===== src/rtl/multiplexor_display.sv =====
// multiplexor_display
//   Time-multiplexed driver for N_DIGITOS common-anode 7-segment digits.
//   It scans one digit per slot of DIV_TICK cycles and keeps all anodes off
//   for the first T_APAGADO cycles of every slot, so the previous digit does not ghost.
//   The inputs are captured once per frame when slot 0 is entered, so a frame never
//   mixes old and new values. The block also handles decimal points and optional
//   leading-zero blanking, and gives a one-cycle pulse at the end of each frame.
//
//   Optional feature macro: DIMMING_EN. It adds the brillo[3:0] port. Brillo shortens
//   the anode on-window in steps of PASO = (DIV_TICK-T_APAGADO)/15 cycles.
//   15 means the full window and 0 means dark. Brillo is sampled with the frame snapshot.
//
// Ports
//   relojete        in   system clock, posedge
//   reset           in   synchronous, active-high
//   digitos         in   N_DIGITOS*ANCHO, digit i at [i*ANCHO +: ANCHO], digit 0 = units
//   puntos          in   decimal point request per digit
//   supresion_ceros in   1: blank leading zeros (digit 0 is never blanked)
//   brillo          in   [3:0] brightness, only when DIMMING_EN is defined
//   numero          out  code of the digit currently scanned
//   punto           out  decimal point of the current digit (polarity per ACTIVO_BAJO)
//   segmentos       out  anode enables, bit i drives digit i (polarity per ACTIVO_BAJO)
//   indice          out  current slot index
//   fin_barrido     out  1-cycle pulse on the last cycle of each frame
module multiplexor_display #(
  parameter int N_DIGITOS   = 4,
  parameter int ANCHO       = 4,
  parameter int DIV_TICK    = 250,
  parameter int T_APAGADO   = 2,
  parameter int ACTIVO_BAJO = 1
) (
  input  logic                         relojete,
  input  logic                         reset,
  input  logic [N_DIGITOS*ANCHO-1:0]   digitos,
  input  logic [N_DIGITOS-1:0]         puntos,
  input  logic                         supresion_ceros,
`ifdef DIMMING_EN
  input  logic [3:0]                   brillo,
`endif
  output logic [ANCHO-1:0]             numero,
  output logic                         punto,
  output logic [N_DIGITOS-1:0]         segmentos,
  output logic [$clog2(N_DIGITOS)-1:0] indice,
  output logic                         fin_barrido
);

  localparam int IW = $clog2(N_DIGITOS);
  localparam int PW = (DIV_TICK > 1) ? $clog2(DIV_TICK) : 1;
  localparam logic [PW-1:0] P_ULT = PW'(DIV_TICK - 1);
  localparam logic [PW-1:0] P_ON  = PW'(T_APAGADO);
  localparam logic [IW-1:0] I_ULT = IW'(N_DIGITOS - 1);
`ifdef DIMMING_EN
  localparam int PASO = (DIV_TICK - T_APAGADO) / 15;
`endif

  // Converts a logical "on" to the pin level.
  function automatic logic a_pin(input logic on);
    return (ACTIVO_BAJO != 0) ? ~on : on;
  endfunction

  function automatic logic [N_DIGITOS-1:0] a_pines(input logic [N_DIGITOS-1:0] on);
    return (ACTIVO_BAJO != 0) ? ~on : on;
  endfunction

  // Digit i is blanked when it and every higher digit are zero. Digit 0 is never blanked.
  function automatic logic [N_DIGITOS-1:0] mascara_blanco(
    input logic [N_DIGITOS*ANCHO-1:0] d,
    input logic                       sup
  );
    logic [N_DIGITOS-1:0] m;
    logic                 altos_cero;
    m          = '0;
    altos_cero = 1'b1;
    for (int i = N_DIGITOS - 1; i >= 1; i--) begin
      altos_cero = altos_cero & (d[i*ANCHO +: ANCHO] == '0);
      m[i]       = sup & altos_cero;
    end
    return m;
  endfunction

  logic [PW-1:0]              p;
  logic                       arranque;
  logic [N_DIGITOS*ANCHO-1:0] sh_dig;
  logic [N_DIGITOS-1:0]       sh_pts;
  logic                       sh_sup;
`ifdef DIMMING_EN
  logic [3:0]                 sh_brillo;
  logic [3:0]                 brillo_e;
`endif

  logic [PW-1:0]              p_p0;
  logic [IW-1:0]              idx_p0;
  logic                       vivo_p0;
  logic                       carga_p0;
  logic [N_DIGITOS*ANCHO-1:0] dig_e;
  logic [N_DIGITOS-1:0]       pts_e;
  logic                       sup_e;
  logic [N_DIGITOS-1:0]       blanco_p0;
  logic [ANCHO-1:0]           num_p0;
  logic                       pto_p0;
  logic                       blk_p0;
  logic                       anodo_on_p0;
  logic [N_DIGITOS-1:0]       anodos_p0;
  logic                       fin_p0;

  // Stage p0: next scan position, and the outputs that belong to it.
  // The outputs are registered from the next position, so they line up with (p, indice).
  // On entry to slot 0, and on the first cycle after reset, the live inputs are
  // used. These are the same values the snapshot captures on that edge.
  always_comb begin
    p_p0   = (p == P_ULT) ? '0 : p + 1'b1;
    idx_p0 = indice;
    if (p == P_ULT) begin
      idx_p0 = (indice == I_ULT) ? '0 : indice + 1'b1;
    end
    vivo_p0  = arranque | ((p_p0 == '0) & (idx_p0 == '0));
    carga_p0 = arranque | (p_p0 == '0);

    dig_e = vivo_p0 ? digitos         : sh_dig;
    pts_e = vivo_p0 ? puntos          : sh_pts;
    sup_e = vivo_p0 ? supresion_ceros : sh_sup;
`ifdef DIMMING_EN
    brillo_e = vivo_p0 ? brillo : sh_brillo;
`endif

    blanco_p0 = mascara_blanco(dig_e, sup_e);
    num_p0    = '0;
    pto_p0    = 1'b0;
    blk_p0    = 1'b0;
    for (int i = 0; i < N_DIGITOS; i++) begin
      if (idx_p0 == IW'(i)) begin
        num_p0 = dig_e[i*ANCHO +: ANCHO];
        pto_p0 = pts_e[i];
        blk_p0 = blanco_p0[i];
      end
    end

    anodo_on_p0 = (p_p0 >= P_ON) & ~blk_p0;
`ifdef DIMMING_EN
    // 15 is special-cased so the window stays full even when the slot is not a multiple of 15.
    if (brillo_e != 4'd15) begin
      anodo_on_p0 = anodo_on_p0 &
                    ((int'(p_p0) - T_APAGADO) < (int'(brillo_e) * PASO));
    end
`endif

    anodos_p0 = '0;
    for (int i = 0; i < N_DIGITOS; i++) begin
      anodos_p0[i] = anodo_on_p0 & (idx_p0 == IW'(i));
    end

    fin_p0 = (idx_p0 == I_ULT) & (p_p0 == P_ULT);
  end

  // Stage p1: registered scan state, snapshot and pin outputs.
  always_ff @(posedge relojete) begin
    if (reset) begin
      p           <= '0;
      indice      <= '0;
      arranque    <= 1'b1;
      segmentos   <= a_pines('0);
      numero      <= '0;
      punto       <= a_pin(1'b0);
      fin_barrido <= 1'b0;
      sh_dig      <= '0;
      sh_pts      <= '0;
      sh_sup      <= 1'b0;
`ifdef DIMMING_EN
      sh_brillo   <= '0;
`endif
    end else begin
      p           <= p_p0;
      indice      <= idx_p0;
      arranque    <= 1'b0;
      segmentos   <= a_pines(anodos_p0);
      fin_barrido <= fin_p0;
      if (vivo_p0) begin
        sh_dig    <= digitos;
        sh_pts    <= puntos;
        sh_sup    <= supresion_ceros;
`ifdef DIMMING_EN
        sh_brillo <= brillo;
`endif
      end
      if (carga_p0) begin
        numero <= num_p0;
        punto  <= a_pin(pto_p0);
      end
    end
  end

endmodule

===== config.mk =====
export PLATFORM = asap7
export DESIGN_NAME = multiplexor_display
export DESIGN_NICKNAME = d
export VERILOG_FILES = /design/src/rtl/multiplexor_display.sv
export SDC_FILE = /design/constraint.sdc
export NUM_CORES = 1
export LEC_CHECK = 0
export BUFFER_PORTS_ARGS = -buffer_cell BUFx4_ASAP7_75t_R
export CORE_MARGIN = 0.5
export CORE_UTILIZATION = 62
export CORNER = TC
export DETAILED_ROUTE_END_ITERATION = 16
export MAX_ROUTING_LAYER = M5
export PLACE_DENSITY_LB_ADDON = 0.2
export SETUP_SLACK_MARGIN = 10.0
export SLEW_MARGIN = 40
export SYNTH_ARGS = -nofsm -noshare
export SYNTH_HDL_FRONTEND = slang
export SYNTH_SLANG_ARGS = --single-unit

===== constraint.sdc =====
# times in ps, capacitances in fF
create_clock -name relojete -period 576 [get_ports relojete]
set_input_delay 57.6 -clock relojete [delete_from_list [all_inputs] [get_ports relojete]]
set_output_delay 57.6 -clock relojete [all_outputs]
set_load 5 [all_outputs]

Word-level counts from Yosys, hierarchy flattened
Cells that the tools add are included.
W data, S select, Z words.
- logic and storage cells: 59
- output and inout bits: 12
- input bits: 23
- register bits after elaboration: 42
- bitwise logic cells: 17
- equality and inequality tests: 6
- reduce and logical (&&, ||, !) cells: 5
- mux-type cells: 18
- add/subtract/negate cells: 2
- order comparisons: 1
- operator list (cell ; count):
    $mux W4 ; 5
    $eq A8 B8 Y1 const B ; 2
    $mux W16 ; 1
    $and A1 B1 Y1 ; 12
    $logic_not A4 Y1 ; 3
    $mux W1 ; 9
    $add A8 B1 Y8 const B ; 1
    $ge A8 B2 Y1 const B ; 1
    $logic_not A8 Y1 ; 1
    $mux W8 ; 1
    $eq A2 B2 Y1 const B ; 3
    $mux W2 ; 2
    $not A4 Y4 ; 1
    $add A2 B1 Y2 const B ; 1
    $eq A2 B1 Y1 const B ; 1
    $logic_not A2 Y1 ; 1
    $not A1 Y1 ; 2
    $or A1 B1 Y1 ; 2

Logic depth before layout (Yosys ltp)
Gate-level depths: netlist (run 1).
- depth in word-level cells: 18
- depth in mapped cells: 8
- mapped depth without buffers: 6

Worst setup path before layout (run 1)
OpenSTA, ideal clock, no wires.
- path type: register to register
- from: register p[4]
- to: register segmentos[2]
- arrival time: 321.0 ps
- data required time: 555.2 ps
- path slack: 234.3 ps
- buffers on the path: 2
- setup time: 20.8 ps
- stages on the path, launching flop included: 9
- clock period less this slack: 341.7 ps
- cells stage by stage: DFFHQNx1 -> OR4x1 -> BUFx2 -> AOI21x1 -> AOI221x1 -> BUFx3 -> OR3x1 -> AO32x1 -> NAND2x1
- cells in the longest elaborated chain, start to end: 17
- elaborated cells between the ends (all ways): 29
- classes of those cells: add/sub: 1; order compare: 1; eq/ne: 4; mux: 7; bitwise: 11; reduce/logical: 5
- ends and longest elaborated chain (what ; RTL line ; source):
    start: declaration ; 81 ; logic [PW-1:0] p;
    start signal: assignment ; 172 ; p <= p_p0;
    $add A8 B1 Y8 / $eq A8 B8 Y1 (equally long branches) ; 111, 113 ;
    $mux W8 / $mux W2 (equally long branches) ; 111, 113 ;
    $logic_not A8 Y1 / $logic_not A2 Y1 (equally long branches) ; 116 ; vivo_p0 = arranque | ((p_p0 == '0) & (idx_p0 == '0));
    $and A1 B1 Y1 ; 116 ;
    $or A1 B1 Y1 ; 116 ;
    $mux W16 ; - ;
    $logic_not A4 Y1 ; 75 ; altos_cero = altos_cero & (d[i*ANCHO +: ANCHO] == '0);
    $and A1 B1 Y1 (2 in series) ; 75 ;
    $and A1 B1 Y1 ; 76 ; m[i] = sup & altos_cero;
    $mux W1 (3 in series) ; 131 ; if (idx_p0 == IW'(i)) begin
    $not A1 Y1 ; 138 ; anodo_on_p0 = (p_p0 >= P_ON) & ~blk_p0;
    $and A1 B1 Y1 ; 138 ;
    $and A1 B1 Y1 (*) ; 149 ; anodos_p0[i] = anodo_on_p0 & (idx_p0 == IW'(i));
    $not A4 Y4 (*) ; 62 ; return (ACTIVO_BAJO != 0) ? ~on : on;
    end signal: assignment ; 161 ; segmentos <= a_pines('0);
    end signal: assignment ; 175 ; segmentos <= a_pines(anodos_p0);
    end: declaration ; 42 ; output logic [N_DIGITOS-1:0] segmentos,
Mark *: on every way between the ends. The rest lies on a longest branch, timed or not.
A chain may end at the register's enable or synchronous reset.

Final worst setup path (run 1)
- from: register p[0]
- to: register segmentos[2]
The elaborated chain is that of the path after synthesis.

==> flow_metrics.env, run 1 <==
export IMPL_tightest_slew_ps=119.8
export IMPL_whs_path_depth=1
export IMPL_overflow=0
export IMPL_drtIter0Drc=64
export IMPL_async_reset_ff_share_pct=0
export IMPL_critPathMaxFanout=33
export IMPL_final_cells=335
export IMPL_crit_path_end_kind="flop"
export IMPL_dieHeight_um=8.278
export IMPL_routed_wl_um=582
export IMPL_rows=26
export IMPL_ctsLongestPathBuffers=2
export IMPL_multi_input_area_sq_um=18.41
export IMPL_n_antenna_cell=0
export IMPL_fmax_mhz=2401
export IMPL_syn_nets=276
export IMPL_place_congestion=0.5501
export IMPL_num_io_pins=35
export IMPL_htree_levels=2
export IMPL_cpPeakStageDelay_ps=89
export IMPL_drive_gt1_share_pct=37.10
export IMPL_rsz0062_at_grt="no"
export IMPL_maxSlewViolCount=0
export IMPL_rr_worst_depth=7
export IMPL_ant_nets=0
export IMPL_crit_type="reg -> reg"
export IMPL_clock_sinks=42
export IMPL_vdd_drop_max_v=0.001230
export IMPL_setup_viol=0
export IMPL_fp_dieW_um=8.278
export IMPL_postCtsSetupBuffers=0
export IMPL_relSlewSlack_pct=62.58
export IMPL_avgViaCountPerCell=7.266
export IMPL_drtPass1Iterations=3
export IMPL_skew_ps=5.252
export IMPL_timing_final_crit_share_pct=72.31
export IMPL_initial_utilization_pct=64.67
export IMPL_p_leak_nw=31.90
export IMPL_netlist_area_sq_um=32.85
export IMPL_cp_slowest_cell="DFFHQNx1"
export IMPL_grt_max_degree=34
export IMPL_crit_path_start_kind="flop"
export IMPL_ys_seq_elements=42
export IMPL_wl_per_cell_um=1.737
export IMPL_status="completed"
export IMPL_ys_flop_type="DFFHQNx1"
export IMPL_maxCapViolCount=0
export IMPL_nFillCells=249
export IMPL_yosysTopAreaCell="DFFHQNx1"
export IMPL_cts_buffers=5
export IMPL_path_cells="NOR2x1 > AND4x2 > AOI221x1 > BUFx6f > OR5x1 > AO32x1 > NAND2x1"
export IMPL_grt_pass1_vias=2103
export IMPL_avgSynthCellArea_sq_um=0.1298
export IMPL_worstPathRequired_ps=618
export IMPL_hold_viol=0
export IMPL_ctsHoldBuffers=0
export IMPL_io_buffers=34
export IMPL_ys_warn_count=1
export IMPL_powerDensity_mw_per_mm2=4424
export IMPL_postCtsResizedCells=0
export IMPL_grt_usage_pct=14.17
export IMPL_fin_setup_tns_ps=0
export IMPL_synth_cell_types=31
export IMPL_layout_common_cells="42 x DFFHQNx1, 34 x BUFx4, 31 x NAND2x1"
export IMPL_area_sequential_sq_um=12.25
export IMPL_yosys_top_cells_area="DFFHQNx1 37%, NAND2x1 8.3%, OA211x2 6.0%"
export IMPL_grt_first_pass_wirelength_um=951
export IMPL_post_route_min_period_ps=416.5
export IMPL_clk_pin_slew_ps=40
export IMPL_synthCells=253
export IMPL_core_sq_um=50.80
export IMPL_nets=305
export IMPL_yosysSeqAreaShare_pct=37.28
export IMPL_clock_tree_root_cell="BUFx2"
export IMPL_route_detailed_drc=0
export IMPL_dpl_cell_count=327
export IMPL_die_area_sq_um=68.53
export IMPL_vias=2434
export IMPL_final_common_cell="DFFHQNx1"
export IMPL_netlist_area_leader_share_pct=37.28
export IMPL_cts_tree="done"
export IMPL_hold_path_class="in -> reg"
export IMPL_hpwlAfterDp_um=442.5
export IMPL_cp_data_arrival_time_ps=458
export IMPL_clock_latency_ps=56
export IMPL_area_growth_syn_to_layout_pct=14.47
[registers in the layout, indices dropped and copies added (netlist names)]
signal       cells
arranque         1
fin_barrido      1
indice           2
numero           4
p                8
punto            1
segmentos        4
sh_dig          16
sh_pts           4
sh_sup           1
[final timing paths]
check,startpoint,to,slack [ps]
hold / removal,reset,arranque$_DFF_P_,13
hold reg to reg,sh_dig[0]$_SDFF_PP0_,sh_dig[0]$_SDFF_PP0_,63
setup / recovery,p[0]$_SDFF_PP0_,segmentos[2]$_SDFF_PP1_,159
setup reg to reg,p[0]$_SDFF_PP0_,segmentos[2]$_SDFF_PP1_,159
[layout make-up]
type,instances,share of cell area (%)
sequential,42,32.57
timing repair buffer,36,9.849
clock inverter,3,0.6592
inverter,25,2.947
tap,52,4.033
clock buffer,5,0.9694
multi-input combinational,172,48.97
[synthesized netlist by cell type, types with 2 or more instances]
cell	count
AND2x2	10
AND3x1	17
AND4x1	4
AND5x1	3
AO21x1	3
AO221x1	3
AO32x1	7
AO33x2	2
AOI21x1	2
BUFx2	9
BUFx3	5
DFFHQNx1	42
INVx1	25
NAND2x1	31
NOR2x1	10
NOR3x1	6
OA211x2	17
OA21x2	9
OA31x2	5
OAI21x1	8
OR2x2	11
OR3x1	7
OR4x1	9
[report_power, final]
group | total (mW) | leakage [nW] | internal, mW | switching [mW]
combinational | 0.0313 | 21.9 | 0.0166 | 0.0147
clock | 0.0411 | 0.622 | 0.0115 | 0.0296
sequential | 0.0939 | 9.42 | 0.0901 | 0.00383
[worst max-delay path: cells and delay by family, from the launching register on]
family                 cells  cell delay (ps)
AO/OA/AOI/OAI              2              102
flip-flops                 1               89
buffers and inverters      1               53
AND/OR/NAND/NOR            4              151
[per-stage QoR]
step | hold WS, ps | instance area, sq um | power (mW) | worst slack [ps] | utilization, %
finish | 13.31 | 37.60 | 0.1664 | 159.5 | 74.02
global route | 9.587 | 37.60 | 0.1705 | 144.6 | 74.02
CTS | 12.68 | 37.60 | 0.1663 | 162.1 | 74.02
detailed placement | 63.52 | 36.99 | 0.1288 | 166.8 | 72.82
global placement | 63.29 | 36.97 | 0.1288 | 177.8 | 72.79
floorplan | 46.99 | 32.85 | 0.1212 | 234.3 | -
[logic make-up (layout without fill, tap and decap cells)]
group / Yosys count / count (layout) / share of synthesized area [%]
AND/OR/NAND/NOR: 111 / 111 / 32.09
XOR/XNOR: 2 / 2 / 0.9765
flip-flops: 42 / 42 / 37.28
buffers and inverters: 39 / 69 / 6.658
AO/OA/AOI/OAI: 59 / 59 / 22.99
[per-layer routing]
| layer | vias up | wire (um) | global-route usage [%] |
|---|---|---|---|
| M3 | 177 | 271 | 19.65 |
| M6 | 0 | 0 | - |
| M7 | - | 0 | - |
| M4 | 24 | 66 | 3.879 |
| M2 | 1273 | 228 | 27.13 |
| M1 | 960 | - | - |
| M5 | 0 | 15 | 2.645 |
No activity file was read; power rests on OpenSTA's default activity.
==> run 2, diff against run 1 <==
- CORE_UTILIZATION: 62 -> 58
- clock period: 576 -> 435 ps (I/O delays scaled with it)
==> run 2 against run 1 <==
Via count is 0.16% lower; wire length rose by 2.1%; critical path depth stayed put; die area grew 6.1%; first-iteration DRC count is 38% lower; register-to-register slack lost 110 ps; critical path type unchanged; largest power group unchanged.
==> flow_metrics.env, run 2 (synthesis results as in run 1) <==
export IMPL_largest_register_ff_count=16
export IMPL_grt_util_m2_pct=27.52
export IMPL_crit_type="reg -> reg"
export IMPL_cp_slowest_cell="DFFHQNx1"
export IMPL_clock_tree_root_cell="BUFx2"
export IMPL_fin_setup_tns_ps=0
export IMPL_hold_viol=0
export IMPL_nets=313
export IMPL_cpPeakStageDelay_ps=88
export IMPL_reg_top3="sh_dig: 16 flops, p: 8 flops"
export IMPL_drive_gt1_share_pct=38.49
export IMPL_rsz0062_at_grt="no"
export IMPL_post_route_min_period_ps=384.5
export IMPL_powerDensity_mw_per_mm2=6278
export IMPL_hpwlAfterDp_um=447.7
export IMPL_vdd_drop_max_v=0.002800
export IMPL_skew_ps=5.456
export IMPL_fp_dieW_um=8.525
export IMPL_avgViaCountPerCell=7.043
export IMPL_routed_wl_um=594
export IMPL_clk_pin_slew_ps=38
export IMPL_fin_total_pwr_mw=0.2428
export IMPL_ctsLongestPathBuffers=2
export IMPL_fmax_mhz=2601
export IMPL_grt_busiest_layer="M2"
export IMPL_path_cells="NOR2x1 > AND4x2 > AOI221x1 > BUFx3 > OR2x2 > AO33x2 > OA31x2"
export IMPL_num_io_pins=35
export IMPL_crit_path_start_kind="flop"
export IMPL_n_antenna_cell=0
export IMPL_drtPass1Iterations=5
export IMPL_dieHeight_um=8.525
export IMPL_hold_path_class="in -> reg"
export IMPL_cts_tree="done"
export IMPL_place_congestion=0.5656
export IMPL_max_flop_register="sh_dig"
export IMPL_status="completed"
export IMPL_crit_buf_inv=1
export IMPL_area_growth_syn_to_layout_pct=17.71
export IMPL_grt_usage_pct=14.21
export IMPL_cp_data_arrival_time_ps=440
export IMPL_ant_nets=0
export IMPL_initial_utilization_pct=60.47
export IMPL_rows=27
export IMPL_setup_viol=0
export IMPL_nFillCells=297
export IMPL_clock_sinks=42
export IMPL_final_common_cell="DFFHQNx1"
export IMPL_grt_first_pass_wirelength_um=983
export IMPL_vias=2430
export IMPL_worstPathRequired_ps=491
export IMPL_drtIter0Drc=40
export IMPL_clock_latency_ps=55
export IMPL_m4_usage_pct=2.550
export IMPL_crit_path_end_kind="flop"
export IMPL_tightest_slew_ps=131.4
export IMPL_p_leak_nw=33.35
export IMPL_core_sq_um=54.33
export IMPL_layout_common_cells="42 x DFFHQNx1, 34 x BUFx4, 31 x NAND2x1"
export IMPL_io_buffers=34
export IMPL_die_area_sq_um=72.68
export IMPL_maxCapViolCount=0
export IMPL_wl_per_cell_um=1.722
export IMPL_maxSlewViolCount=0
export IMPL_htree_levels=2
export IMPL_route_detailed_drc=0
export IMPL_postCtsSetupBuffers=0
export IMPL_grt_max_degree=34
export IMPL_relSlewSlack_pct=58.94
export IMPL_grt_pass1_vias=2211
export IMPL_overflow=0
export IMPL_timing_final_crit_share_pct=88.38
export IMPL_use_m3_pct=20.80
export IMPL_crit_family="compound AO/OA/AOI/OAI gates"
export IMPL_critPathMaxFanout=11
export IMPL_cts_buffers=5
-- run 2: path summary, 6_finish.rpt --
path,from,endpoint,slack [ps],depth (start not counted)
setup / recovery,p[0]$_SDFF_PP0_,numero[2]$_SDFFE_PP0P_,51,7
hold / removal,reset,arranque$_DFF_P_,18,2
setup reg to reg,p[0]$_SDFF_PP0_,numero[2]$_SDFFE_PP0P_,51,7
hold reg to reg,sh_dig[0]$_SDFF_PP0_,sh_dig[0]$_SDFF_PP0_,62,2
-- run 2: worst reg2reg max path: stages, from the launching register on --
cell      delay [ps]
DFFHQNx1          88
NOR2x1            30
AND4x2            52
AOI221x1          71
BUFx3             52
OR2x2             27
AO33x2            41
OA31x2            24
-- run 2: stage by stage --
step	hold WS [ps]	instance area, sq um	setup WS (ps)	util [%]	std cells
global route	13.96	38.67	41.67	71.18	345
CTS	16.20	38.67	52.70	71.18	345
finish	17.60	38.67	50.55	71.18	345
floorplan	32.89	32.85	93.28	-	253
detailed placement	63.59	37.65	53.76	69.30	336
global placement	64.15	37.65	60.65	69.30	336
-- run 2: timing repair --
action / CTS / global route
hold endpoints to repair: 1 / 0
hold buffers: 1 / 0
gates resized for setup: 0 / 0
-- run 2: final cells by class --
cell class / count / area, sq um / share of cell area [%]
timing repair buffer: 44 / 4.389 / 11.35
tap: 54 / 1.575 / 4.072
clock inverter: 1 / 0.07290 / 0.1885
clock buffer: 7 / 0.8748 / 2.262
multi-input combinational: 172 / 18.41 / 47.62
sequential: 42 / 12.25 / 31.67
inverter: 25 / 1.094 / 2.828
-- run 2: per-layer routing --
layer | part of all wire (%) | vias to the layer above | wire length, um
M1 | - | 976 | -
M7 | 0 | - | 0
M6 | 0 | 0 | 0
M4 | 8.9 | 20 | 53
M3 | 47 | 144 | 277
M2 | 42 | 1290 | 250
M5 | 2.2 | 0 | 13
-- run 2: power breakdown --
group	switching, mW	internal, mW	total [mW]	leakage, nW
clock network	0.0380	0.0377	0.0757	1.20
registers	0.00517	0.119	0.125	9.42
logic	0.0194	0.0231	0.0426	22.7
==> run 3, diff against run 2 <==
==> constraint.sdc (replaced) <==
# times in ps, capacitances in fF
create_clock -name relojete -period 435 [get_ports relojete]
set_input_delay 87 -clock relojete [delete_from_list [all_inputs] [get_ports relojete]]
set_output_delay 87 -clock relojete [all_outputs]
set_load 5 [all_outputs]
==> run 3 against run 2 <==
Critical path depth stayed put; worst hold slack better by 26 ps; first-iteration DRC count rose to 2.6 times the previous value; combinational power decreased by 2%; via count increased by 1.3%; sequential power barely moved; non-clock buffer count down 5; clock skew is 0.36 ps higher; sequential share of layout area is 0.66 points higher; largest power group unchanged.
==> flow_metrics.env, run 3 (synthesis results as in run 1) <==
export IMPL_fmax_mhz=2773
export IMPL_ctsHoldBuffers=0
export IMPL_routed_wl_um=601
export IMPL_grt_first_pass_wirelength_um=986
export IMPL_n_antenna_cell=0
export IMPL_powerDensity_mw_per_mm2=5811
export IMPL_dpl_cell_count=332
export IMPL_die_area_sq_um=72.68
export IMPL_ff2ff_setup_slack_ps=74
export IMPL_vdd_drop_max_v=0.001347
export IMPL_skew_ps=5.817
export IMPL_setup_viol=0
export IMPL_largest_register_ff_count=16
export IMPL_crit_path_end_kind="flop"
export IMPL_hold_path_class="in -> reg"
export IMPL_crit_buf_inv=1
export IMPL_hpwlAfterDp_um=449.5
export IMPL_reg_top3="sh_dig: 16 flops, p: 8 flops"
export IMPL_setup_worst_path_start="p[0]$_SDFF_PP0_"
export IMPL_rows=27
export IMPL_seqPwrFrac_pct=56.6
export IMPL_final_common_cell="DFFHQNx1"
export IMPL_dieHeight_um=8.525
export IMPL_avgViaCountPerCell=7.241
export IMPL_postLayoutCoreUtil_pct=69.73
export IMPL_io_buffers=34
export IMPL_cts_buffers=5
export IMPL_fin_total_pwr_mw=0.2201
export IMPL_rsz0062_at_grt="no"
export IMPL_whs_path_depth=1
export IMPL_crit_path_start_kind="flop"
export IMPL_crit_family="simple AND/OR/NAND/NOR gates"
export IMPL_area_growth_syn_to_layout_pct=15.31
export IMPL_hold_viol=0
export IMPL_nets=308
export IMPL_tightest_slew_ps=86.08
export IMPL_worst_slack_ps=74.42
export IMPL_p_leak_nw=32.12
export IMPL_clk_pin_slew_ps=38
export IMPL_wl_per_cell_um=1.768
export IMPL_final_cells=340
export IMPL_fp_dieW_um=8.525
export IMPL_rr_endpoint="segmentos[1]$_SDFF_PP1_"
export IMPL_hp_start="reset"
export IMPL_drive_gt1_share_pct=37.41
export IMPL_clockPowerShare_pct=24.4
export IMPL_r2r_start="p[0]$_SDFF_PP0_"
export IMPL_clock_latency_ps=55
export IMPL_vias=2462
export IMPL_htree_levels=2
export IMPL_layout_common_cells="42 x DFFHQNx1, 34 x BUFx4, 31 x NAND2x1"
export IMPL_clock_sinks=42
export IMPL_initial_utilization_pct=60.47
export IMPL_place_congestion=0.5427
export IMPL_postCtsSetupBuffers=0
export IMPL_cts_tree="done"
export IMPL_grt_pass1_vias=2247
export IMPL_critPathMaxFanout=10
export IMPL_endpoint="segmentos[1]$_SDFF_PP1_"
export IMPL_path_depth=7
export IMPL_ctsLongestPathBuffers=2
export IMPL_rr_worst_depth=7
export IMPL_post_route_min_period_ps=360.6
export IMPL_path_cells="NOR2x1 > AND4x2 > AOI221x1 > BUFx3 > OR3x1 > AO32x1 > OAI21x1"
export IMPL_drtPass1Iterations=3
export IMPL_cp_slowest_cell="DFFHQNx1"
export IMPL_grt_usage_pct=14.27
export IMPL_maxSlewViolCount=0
export IMPL_max_flop_register="sh_dig"
export IMPL_timing_final_crit_share_pct=82.89
export IMPL_cpPeakStageDelay_ps=89
export IMPL_relSlewSlack_pct=73.10
export IMPL_p_sw_share_pct=27.76
export IMPL_status="completed"
export IMPL_route_detailed_drc=0
export IMPL_p_sw_mw=0.06110
export IMPL_overflow=0
export IMPL_worstPathRequired_ps=476
export IMPL_drtIter0Drc=103
export IMPL_p_comb_share_pct=19.0
export IMPL_num_io_pins=35
export IMPL_core_sq_um=54.33
export IMPL_grt_max_degree=33
export IMPL_clock_tree_root_cell="BUFx2"
export IMPL_place_ws_ps=79.25
export IMPL_maxCapViolCount=0
export IMPL_fin_setup_tns_ps=0
export IMPL_internal_power_mw=0.1590
export IMPL_cp_data_arrival_time_ps=401
export IMPL_ant_nets=0
export IMPL_crit_type="reg -> reg"
export IMPL_postCtsResizedCells=0
## run 3: cell types whose count changed in the layout (fill, tap and decap cells not counted), sizes merged
cell | before | now
BUF | 51 | 46
## run 3: area by class of cell
type	count	area, sq um
repair buffers	39	3.966
well taps	54	1.575
inverters	25	1.094
clock buffers	7	0.5103
flip-flops and latches	42	12.25
fillers	309	16.45
multi-input cells	172	18.41
clock inverters	1	0.07290
## run 3: per-layer routing
layer,GRT usage (%),routed length (um)
M7,-,0
M6,-,0
M5,3.096,18
M4,2.254,58
M3,20.53,278
M2,27.82,246
## run 3: power groups by stage
stage,Combinational (mW),Clock (mW),Sequential (mW)
6_report,0.0419,0.0537,0.125
4_1_cts,0.0418,0.0541,0.125
2_1_floorplan,0.0331,0,0.127
3_5_place_dp,0.0417,0,0.129
5_1_grt,0.0436,0.0573,0.125
3_3_place_gp,0.0415,0,0.129
## run 3: worst register-to-register path: cells and delay by family, from the launching register on
kind            cells  stage delay [ps]
buf+inv             1               41
flops               1               89
simple gates        3              118
compound gates      3              100
## run 3: per-stage QoR
| step | cell area [sq um] | hold WS, ps |
|---|---|---|
| after global routing | 37.88 | 39.40 |
| final | 37.88 | 43.47 |
| after CTS | 37.88 | 42.59 |
| after global placement | 37.30 | 64.37 |
| after floorplan | 32.85 | 61.62 |
| after detailed placement | 37.30 | 64.09 |
## run 3: worst min path at each step
stage                      endpoint  slack [ps]
3_3_place_gp   sh_dig[2]$_SDFF_PP0_          64
3_5_place_dp   sh_dig[2]$_SDFF_PP0_          64
6_report           arranque$_DFF_P_          43
5_1_grt            arranque$_DFF_P_          39
4_1_cts            arranque$_DFF_P_          43
2_1_floorplan  sh_dig[0]$_SDFF_PP0_          62
